$ cat config.mk
export PLATFORM = asap7
export DESIGN_NAME = axi4s_uart_rx
export DESIGN_NICKNAME = d
export VERILOG_FILES = /design/src/rtl/axi4s_uart_pkg.sv /design/src/rtl/axi4s_uart_sync.sv /design/src/rtl/axi4s_uart_rx.sv
export SDC_FILE = /design/constraint.sdc
export NUM_CORES = 1
export LEC_CHECK = 0
export BUFFER_PORTS_ARGS = -buffer_cell BUFx3_ASAP7_75t_R
export CAP_MARGIN = 0
export CORE_ASPECT_RATIO = 0.7
export CORE_MARGIN = 1
export CORE_UTILIZATION = 40
export CORNER = WC
export DETAILED_ROUTE_END_ITERATION = 6
export SLEW_MARGIN = 20
export SYNTH_ARGS = -nofsm -noshare
export SYNTH_HDL_FRONTEND = slang
export SYNTH_HIERARCHICAL = 1
export SYNTH_MINIMUM_KEEP_SIZE = 0
export SYNTH_SLANG_ARGS = --single-unit
$ cat constraint.sdc
# times in ps, capacitances in fF
create_clock -name aclk -period 770 [get_ports aclk]
set_clock_uncertainty 15 [all_clocks]
set_input_delay 77 -clock aclk [delete_from_list [all_inputs] [get_ports aclk]]
set_output_delay 77 -clock aclk [all_outputs]
set_load 5 [all_outputs]
$ cat src/rtl/axi4s_uart_pkg.sv
`default_nettype none
// ============================================================================
//  Module      : axi4s_uart_pkg
//  Description : Shared definitions for the AXI4-Stream UART blocks: baud-rate
//                selection, tics-per-beat computation and the RX state encoding.
//  Revision    : 1.0 - initial release
// ============================================================================
package axi4s_uart_pkg;

    // Receiver states; explicit 3-bit encoding.
    typedef enum logic [2:0] {
        IDLE  = 3'd0,
        START = 3'd1,
        DATA  = 3'd2,
        STOP  = 3'd3,
        BREAK = 3'd4
    } rx_state_t;

    // Synthesis builds use the real line rate; simulation uses a fast rate so
    // frames complete in a handful of clocks.
    function automatic int used_baud_rate(input int baud_rate, input int baud_rate_sim);
`ifdef SYNTHESIS
        return baud_rate;
`else
        return baud_rate_sim;
`endif
    endfunction

    // Number of aclk cycles per serial bit.
    function automatic int tics_per_beat(input int aclk_frequency, input int baud_rate);
        return aclk_frequency / baud_rate;
    endfunction

endpackage
`default_nettype wire

$ cat src/rtl/axi4s_uart_sync.sv
`default_nettype none
// ============================================================================
//  Module      : axi4s_uart_sync
//  Description : N-flop synchroniser for a single asynchronous bit with a
//                configurable reset value.
//  Revision    : 1.0 - initial release
// ============================================================================
module axi4s_uart_sync #(
    parameter int   STAGES      = 2,
    parameter logic RESET_VALUE = 1'b1
) (
    input  logic aclk,
    input  logic aresetn,
    input  logic i_d,
    output logic o_q
);

    // A single flop offers no metastability protection.
    if (STAGES < 2) begin : g_bad_stages
        $error("axi4s_uart_sync: STAGES must be at least 2");
    end

    logic [STAGES-1:0] r_sync;

    // Shift the asynchronous input through the flop chain.
    always_ff @(posedge aclk) begin
        if (!aresetn) begin
            r_sync <= {STAGES{RESET_VALUE}};
        end else begin
            r_sync <= {r_sync[STAGES-2:0], i_d};
        end
    end

    assign o_q = r_sync[STAGES-1];

endmodule
`default_nettype wire

$ cat src/rtl/axi4s_uart_rx.sv
`default_nettype none
// ============================================================================
//  Module      : axi4s_uart_rx
//  Description : 8N1 UART receiver (LSB first) delivering single-byte
//                AXI4-Stream beats, with frame-error and overrun pulses.
//  Revision    : 1.0 - initial release
// ============================================================================
module axi4s_uart_rx
    import axi4s_uart_pkg::*;
#(
    parameter int ACLK_FREQUENCY = 200000000,
    parameter int BAUD_RATE      = 9600,
    parameter int BAUD_RATE_SIM  = 50000000
) (
    input  logic       aclk,
    input  logic       aresetn,
    input  logic       uart_rxd,
    output logic       rx_byte_tvalid,
    input  logic       rx_byte_tready,
    output logic [7:0] rx_byte_tdata,
    output logic       rx_byte_tkeep,
    output logic       frame_error,
    output logic       overrun
);

    localparam int C_USED_BAUD_RATE = used_baud_rate(BAUD_RATE, BAUD_RATE_SIM);
    localparam int C_TICS_PER_BEAT  = tics_per_beat(ACLK_FREQUENCY, C_USED_BAUD_RATE);
    localparam int C_HALF           = C_TICS_PER_BEAT / 2;
    localparam int C_TIC_W          = $clog2(C_TICS_PER_BEAT);

    localparam logic [C_TIC_W-1:0] C_TIC_FULL = C_TIC_W'(C_TICS_PER_BEAT - 1);
    localparam logic [C_TIC_W-1:0] C_TIC_HALF = C_TIC_W'(C_HALF - 1);

    // Fewer than four clocks per bit leaves no room for mid-bit sampling.
    if (C_TICS_PER_BEAT < 4) begin : g_bad_tics
        $error("axi4s_uart_rx: TICS_PER_BEAT must be at least 4");
    end

    logic               w_rxd_s;
    rx_state_t          r_state,       w_state_nxt;
    logic [C_TIC_W-1:0] r_tic,         w_tic_nxt;
    logic [2:0]         r_bit,         w_bit_nxt;
    logic [7:0]         r_shift,       w_shift_nxt;
    logic               r_tvalid,      w_tvalid_nxt;
    logic [7:0]         r_tdata,       w_tdata_nxt;
    logic               r_frame_error, w_frame_error_nxt;
    logic               r_overrun,     w_overrun_nxt;
    logic               w_slot_free;

    axi4s_uart_sync #(
        .STAGES      (2),
        .RESET_VALUE (1'b1)
    ) u_sync (
        .aclk    (aclk),
        .aresetn (aresetn),
        .i_d     (uart_rxd),
        .o_q     (w_rxd_s)
    );

    // The output slot can accept a byte if empty or being drained this cycle.
    assign w_slot_free = !r_tvalid || rx_byte_tready;

    // Next-state, bit timing, shift register and output-register logic.
    always_comb begin
        w_state_nxt       = r_state;
        w_tic_nxt         = r_tic;
        w_bit_nxt         = r_bit;
        w_shift_nxt       = r_shift;
        w_tvalid_nxt      = r_tvalid;
        w_tdata_nxt       = r_tdata;
        w_frame_error_nxt = 1'b0;
        w_overrun_nxt     = 1'b0;

        // Handshake drains the slot; a byte loading below may refill it.
        if (r_tvalid && rx_byte_tready) begin
            w_tvalid_nxt = 1'b0;
        end

        case (r_state)
            IDLE: begin
                if (!w_rxd_s) begin
                    w_tic_nxt   = C_TIC_HALF;
                    w_state_nxt = START;
                end
            end
            START: begin
                if (r_tic == '0) begin
                    if (!w_rxd_s) begin
                        w_tic_nxt   = C_TIC_FULL;
                        w_bit_nxt   = 3'd7;
                        w_state_nxt = DATA;
                    end else begin
                        // Start bit vanished before mid-bit: treat as glitch.
                        w_state_nxt = IDLE;
                    end
                end else begin
                    w_tic_nxt = r_tic - 1'b1;
                end
            end
            DATA: begin
                if (r_tic == '0) begin
                    w_shift_nxt = {w_rxd_s, r_shift[7:1]};
                    w_tic_nxt   = C_TIC_FULL;
                    if (r_bit == 3'd0) begin
                        w_state_nxt = STOP;
                    end else begin
                        w_bit_nxt = r_bit - 1'b1;
                    end
                end else begin
                    w_tic_nxt = r_tic - 1'b1;
                end
            end
            STOP: begin
                if (r_tic == '0) begin
                    if (w_rxd_s) begin
                        if (w_slot_free) begin
                            w_tdata_nxt  = r_shift;
                            w_tvalid_nxt = 1'b1;
                        end else begin
                            w_overrun_nxt = 1'b1;
                        end
                        w_state_nxt = IDLE;
                    end else begin
                        w_frame_error_nxt = 1'b1;
                        w_state_nxt       = BREAK;
                    end
                end else begin
                    w_tic_nxt = r_tic - 1'b1;
                end
            end
            BREAK: begin
                // Hold off until the line returns high so a break reports once.
                if (w_rxd_s) begin
                    w_state_nxt = IDLE;
                end
            end
            default: begin
                w_state_nxt = IDLE;
            end
        endcase
    end

    // State and output registers.
    always_ff @(posedge aclk) begin
        if (!aresetn) begin
            r_state       <= IDLE;
            r_tic         <= '0;
            r_bit         <= 3'd0;
            r_shift       <= 8'h00;
            r_tvalid      <= 1'b0;
            r_tdata       <= 8'h00;
            r_frame_error <= 1'b0;
            r_overrun     <= 1'b0;
        end else begin
            r_state       <= w_state_nxt;
            r_tic         <= w_tic_nxt;
            r_bit         <= w_bit_nxt;
            r_shift       <= w_shift_nxt;
            r_tvalid      <= w_tvalid_nxt;
            r_tdata       <= w_tdata_nxt;
            r_frame_error <= w_frame_error_nxt;
            r_overrun     <= w_overrun_nxt;
        end
    end

    assign rx_byte_tvalid = r_tvalid;
    assign rx_byte_tdata  = r_tdata;
    assign rx_byte_tkeep  = 1'b1;
    assign frame_error    = r_frame_error;
    assign overrun        = r_overrun;

endmodule
`default_nettype wire
==> summary.txt, run 1 <==
Worst setup path
  • Critical Path AT: 554 ps
  • Critical Path Max Stage Delay: around 120 ps
  • CP delay by family, top: simple AND/OR/NAND/NOR gates
  • Crit path required time: approximately 830 ps
  • Crit-path slowest cell: DFFHQNx1
  • Kind of end point of the critical path: flip-flop
  • Critical Path, Cell by Cell: AND4x1 -> AND4x2 -> OR3x2 -> NAND2x1 -> OA211x2
  • WS Path Type: reg2reg
  • Startpoint types: flip-flop
  • Buf/Inv on CP: 0
  • Crit-path max FO: 14

STA
  • Setup_tns: 0 ps
  • Post-route minimum period: 493 ps
  • Pins Over Slew Limit: 0
  • # setup viols final: 0
  • Fmax: 2.03 GHz
  • Slew @ Worst Pin: 207 ps
  • RSZ-0062 raised after global routing: false
  • Final Hold Vio Count: 0
  • Hold WS: 17.5 ps
  • Final worst slack: about 280 ps
  • Relative slew margins: between 30% and 40%
  • Tcrit/Tclk final: 64.0%

Routing
  • 1st-iter DRT viols: 62
  • Routed len/inst: 1.76 um
  • Post-Route WL: approximately 550 um
  • Vias: ~2.2k
  • Via density: 6.93
  • ANT nets after route: 0
  • DRC Markers: 0
  • Drt first pass iters: 3

Yosys
  • Share of the synthesized area in the top cell type: 34.7%
  • Post-synthesis instance area: 35.3 um2
  • Register area share after synthesis: 34.7%
  • Post-synth top area cell: DFFHQNx1
  • Synth warn: 33
  • Synth Instances: 280
  • Yosys cell types: 35
  • Synth Register Bits: 42
  • Main synth FF type: DFFHQNx1
  • Syn_area_per_cell: 0.126 um2
  • FFs w/ async S/R, synth: 0%
  • Net count after synthesis: 284
  • Top post-synthesis cells by area: DFFHQNx1, OA211x2, BUFx2, AO21x1, BUFx6f

Cells and area
  • Final cell count without fillers: 315
  • Multi-input gate area: between 15 and 20 um2
  • Final nets: 262
  • Final Cell Area: between 30 and 40 um2
  • Utilization after layout: 40.9%
  • # fillers: 415
  • Antenna cells: 0
  • Area grow syn2layout: -1.98%
  • Share of layout cells above drive strength 1: 26.3%
  • FF+latch area: approximately 12 um2

Floorplan
  • Core Area: approximately 85 um2
  • Initial Util: 41.7%
  • Area of the die: 130 um2
  • Die Wd: 13.2 um
  • # rows: 28
  • Die span in y: slightly below 10 um
  • I/O pins: 16

Place
  • RePlAce Congestion: 0.523
  • Dpl ws: 282 ps
  • IO Port Bufs: 14
  • Area post-placement: ~34 um2
  • Hpwl dp: 391 um
  • Post-Place Cells: 306

GRT
  • First-pass GRT wire length: between 900 and 1000 um
  • Total GRT Usage: 5.35%
  • Largest net degree at the start of global routing: 40
  • Gr ovfl total: 0
  • Number of global-route vias before repair: slightly below 2k

Outcome
  • Outcome: finished clean

Hold path
  • Hold Crit Class: in2reg

Clock network
  • CTS H-tree depth: 2
  • Clock slew at the register clock pins of the worst setup and hold paths: 37 ps
  • CTS Buf Count: 5
  • Clock Path Buffers: 2
  • Clock sink count: 42
  • TritonCTS clock tree: done
  • Cts repair resizes: 0
  • Worst-skew pair later-pin latency: 81 ps
  • Clock root buffer: BUFx4

Run
  • Max-Cap Viols: 0

Power
  • Cell area power density: 3310 mW/mm2
  • Worst VDD drop: 0.00150 V
  • Static Leakage: 449 nW
  • Total power: 0.114 mW
power breakdown:
| group | internal, mW | switching (mW) | total, mW |
|---|---|---|---|
| combinational | 0.0124 | 0.0175 | 0.0302 |
| sequential | 0.0536 | 0.00290 | 0.0566 |
| clock | 0.0116 | 0.0159 | 0.0275 |
| total | 0.0776 | 0.0363 | 0.114 |
layout make-up:
class	count	area share [%]
clock buffer	7	1.90
clock inverter	1	0.211
inverter	39	5.06
multi-input combinational	154	48.8
sequential	42	35.4
tap	56	4.73
tie	1	0.127
timing repair buffer	15	3.76
worst paths after layout:
check,from,to,slack (ps),cells past startpoint
min,rx_byte_tready,overrun,18,3
max reg2reg,r_tic[8],r_tic[7],277,5
max,r_tic[8],r_tic[7],277,5
min reg2reg,u_sync/r_sync[0],u_sync/r_sync[1],61,1
sequential cells by signal, summed over array words and instances, names as in the netlist:
signal / flops
frame_error: 1
overrun: 1
r_bit: 3
r_shift: 8
r_state: 3
r_tic: 15
rx_byte_tdata: 8
rx_byte_tvalid: 1
u_sync/r_sync: 2
worst min-delay path: stages:
cell    delay, ps
BUFx3          18
NOR2x1         16
AND3x1         27
synth_stat cells, types with 3 or more instances:
cell type	number
AND5x1	3
DFFHQNx1	42
NOR2x1	11
OA21x2	6
NAND2x1	18
BUFx6f	12
BUFx2	27
OAI21x1	4
AND3x1	14
INVx1	37
OR3x1	6
AOI221x1	4
BUFx3	3
AOI21x1	7
OA211x2	25
AO22x1	5
AND4x1	5
AOI22x1	3
AO32x1	5
AND5x2	3
AO21x1	22
placed cells by master, fill, tap and decap left out:
cell,instances
OAI21x1,4
OR2x2,2
OR3x1,6
AND2x2,2
OR3x2,1
DFFHQNx1,42
BUFx3,14
AND5x2,3
OAI22x1,1
NAND2x2,2
BUFx4,5
AOI21x1,7
NAND2x1,18
AO22x1,5
BUFx2,3
AND4x2,1
AO21x1,22
INVx2,1
NOR2x1,11
AND3x1,14
OA21x2,6
TIEHIx1,1
OR4x1,2
AO211x2,1
AND4x1,5
AND5x1,3
AOI22x1,3
AO32x1,5
NAND3x1,1
INVx3,2
INVx1,37
OA211x2,25
AOI221x1,4
metal layers:
metal / vias up / GRT usage (%) / routed length (um)
M7: - / 0 / 0
M6: 0 / 0 / 0
M5: 0 / 1.29 / 10
M4: 12 / 1.78 / 43
M3: 95 / 8.20 / 216
M2: 1173 / 15.1 / 282
M1: 902 / - / -
repair_timing:
item                                    CTS  global route
endpoints found under the hold margin     1             0
setup buffers                             0             0
endpoints found under the setup margin    0             0
hold buffers                              1             0
cells by family after synthesis:
family,synth area share (%)
flip-flops,34.7
AO/OA/AOI/OAI,27.3
other,0.124
AND/OR/NAND/NOR,20.6
buffers and inverters,17.3
Note: power is estimated with default switching activity, not from simulation.
==> inputs of run 2 (changes only) <==
==> constraint.sdc (replaced) <==
# times in ps, capacitances in fF
create_clock -name aclk -period 470 [get_ports aclk]
set_clock_uncertainty 15 [all_clocks]
set_input_delay 47 -clock aclk [delete_from_list [all_inputs] [get_ports aclk]]
set_output_delay 47 -clock aclk [all_outputs]
set_load 5 [all_outputs]
==> run 2 against run 1 <==
  * Critical path depth did not move
  * First-iteration DRC count is 1.6% higher
  * Sequential cell count did not move
  * Clock power is 120% higher
  * Non-clock buffer count increased by 21
  * Hold slack lost 14 ps
  * Final area increased by 5.6%
  * Critical endpoint is now r_tic[3]
  * Highest routed layer unchanged
==> summary.txt, run 2 (same netlist as run 1, synthesis figures left out) <==
Routing
  • DRC Markers: 0 (unchanged)
  • Drt first pass iters: 4 (+1)
  • 1st-iter DRT viols: 63 (+1.6%)
  • Routed len/inst: 1.77 um (+1.0%)
  • Via density: 7.04 (+1.6%)
  • Post-Route WL: 596 um (+7.8%)
  • Vias: 2365 (+8.4%)
  • ANT nets after route: 0 (unchanged)

Power
  • Internal Power: 0.145 mW (+87%)
  • Clock share of power: 29.7% (+5.6 points)
  • Cell area power density: 5710 mW/mm2 (+72%)
  • Sw Ratio: 30.1% (-1.7 points)
  • NetSw: 0.0626 mW (+72%)
  • Worst VDD drop: 0.00288 V (+92%)
  • Sequential share of power: 44.0% (-5.5 points)
  • Logic pwr share: 26.3% (about the same)
  • Static Leakage: 488 nW (+8.5%)

GRT
  • Total GRT Usage: 5.64% (+0.28 points)
  • Number of global-route vias before repair: 1993 (+2.2%)
  • First-pass GRT wire length: 955 um (+4.0%)
  • Gr ovfl total: 0 (unchanged)
  • Largest net degree at the start of global routing: 40 (unchanged)

STA
  • Hold WS: 3.95 ps (-13.6 ps)
  • Final Hold Vio Count: 0 (unchanged)
  • Post-route minimum period: 447 ps (-46.1 ps)
  • Relative slew margins: 49.8% (+15 points)
  • Setup_tns: 0 ps (unchanged)
  • Tcrit/Tclk final: 95.1% (+31 points)
  • Final worst slack: 23.0 ps (-254 ps)
  • Pins Over Slew Limit: 0 (unchanged)
  • Slew @ Worst Pin: 160 ps (-46.8 ps)
  • # setup viols final: 0 (unchanged)
  • RSZ-0062 raised after global routing: false
  • Fmax: 2.24 GHz (+10%)

Clock network
  • Worst-skew pair later-pin latency: 82 ps (about the same)
  • Cts hold-fix bufs: 3 (+2)
  • Clock Path Buffers: 2 (unchanged)
  • Postcts setup bufs: 0 (unchanged)
  • Clock slew at the register clock pins of the worst setup and hold paths: 38 ps (+2 ps)
  • TritonCTS clock tree: done
  • Cts repair resizes: 0 (unchanged)
  • Clock sink count: 42 (unchanged)
  • CTS H-tree depth: 2 (unchanged)
  • CTS Buf Count: 5 (unchanged)
  • Clock root buffer: BUFx4

Worst setup path
  • Startpoint types: flip-flop
  • Kind of end point of the critical path: flip-flop
  • Crit-path slowest cell: DFFHQNx1
  • Crit path required time: 514 ps (-317 ps)
  • CP delay by family, top: simple AND/OR/NAND/NOR gates
  • R2R Setup Slk: 23 ps (-254 ps)
  • CP Depth: 5 (unchanged)
  • Cell count of the worst reg-to-reg path: 5 (unchanged)
  • WS Path Type: reg2reg
  • Reg-to-reg startpoint: r_tic[10]
  • Critical Path AT: 491 ps (-63 ps)
  • Crit-path max FO: 11 (-3)
  • Critical Path Max Stage Delay: 109 ps (-11 ps)
  • Critical Path, Cell by Cell: AND5x2 -> AND4x1 -> AOI21x1 -> AO22x1 -> AOI221x1
  • Buf/Inv on CP: 0 (unchanged)
  • RR Endpoint: r_tic[3]

Outcome
  • Outcome: finished clean

Cells and area
  • Final cell count without fillers: 336 (+6.7%)
  • Biggest register: r_tic
  • Most common cell after layout, fill and taps aside: DFFHQNx1
  • Highest-count cells in the layout ignoring fill and taps: DFFHQNx1, INVx1, OA211x2, AO21x1, BUFx2
  • # fillers: 436 (+5.1%)
  • Share of layout cells above drive strength 1: 31.8% (+5.5 points)
  • Antenna cells: 0 (unchanged)
  • Area grow syn2layout: 3.48%
  • Final nets: 283 (+8.0%)
  • Max reg flops: 15 (unchanged)

Floorplan
  • Core Area: 84.5 um2 (unchanged)
  • Initial Util: 41.7% (unchanged)
  • Area of the die: 130 um2 (unchanged)
  • # rows: 28 (unchanged)
  • Die Wd: 13.2 um (unchanged)
  • Die span in y: 9.85 um (unchanged)
  • I/O pins: 16 (unchanged)

Hold path
  • Hold Path Sink: u_sync/r_sync[0]
  • Hold Crit Class: in2reg
  • Hold Path Cell Cnt: 2 (-1)
  • Hold wc startpoint: aresetn

Place
  • Hpwl dp: 424 um (+8.4%)
  • RePlAce Congestion: 0.532 (+1.9%)
  • Dpl ws: 28.3 ps (-254 ps)
  • Post-Place Cells: 325 (+6.2%)
  • IO Port Bufs: 14 (unchanged)

Run
  • Max-Cap Viols: 0 (unchanged)
-- run 2: cell count changes in the layout (fill, tap and decap cells not counted), sizes merged --
| cell | change |
|---|---|
| BUF | +21 |
-- run 2: worst register-to-register path, stage by stage, from the launching register on --
cell	delay, ps
DFFHQNx1	109
AND5x2	80
AND4x1	71
AOI21x1	63
AO22x1	64
AOI221x1	22
-- run 2: worst max-delay path by stage --
stage          slack [ps]               end       start
2_1_floorplan          16  rx_byte_tdata[2]  r_state[2]
3_3_place_gp           37         r_tic[11]   r_tic[10]
3_5_place_dp           28          r_tic[3]   r_tic[10]
4_1_cts                25          r_tic[3]   r_tic[10]
5_1_grt                14          r_tic[2]   r_tic[10]
6_report               23          r_tic[3]   r_tic[10]
-- run 2: metal layers --
layer,global-route usage [%],vias to the layer above,share of wire (%),wire [um]
M1,-,944,-,-
M2,15.8,1281,49,291
M3,8.84,122,40,238
M4,1.45,18,9.1,54
M5,1.61,0,2.0,12
M6,0,0,0,0
M7,0,-,0,0
-- run 2: through the flow --
step | utilization, % | instance area, um2 | power (mW)
2_1_floorplan | - | 35.3 | 0.142
3_3_place_gp | 41.6 | 35.2 | 0.149
3_5_place_dp | 41.6 | 35.2 | 0.149
4_1_cts | 43.2 | 36.5 | 0.209
5_1_grt | 43.2 | 36.5 | 0.215
6_report | 43.2 | 36.5 | 0.208
-- run 2: power groups by stage --
stage,registers [mW],logic [mW],clock network (mW)
2_1_floorplan,0.0951,0.0473,0
3_3_place_gp,0.0950,0.0543,0
3_5_place_dp,0.0950,0.0543,0
4_1_cts,0.0915,0.0548,0.0625
5_1_grt,0.0917,0.0576,0.0652
6_report,0.0916,0.0548,0.0618
-- run 2: cell type report --
cell class,instances,area (um2),share of cell area [%]
sequential,42,12.2,33.6
tap,56,1.63,4.48
clock inverter,1,0.0729,0.200
multi-input combinational,154,16.9,46.2
clock buffer,7,1.02,2.80
tie,1,0.0437,0.120
inverter,39,1.75,4.80
timing repair buffer,36,2.86,7.83
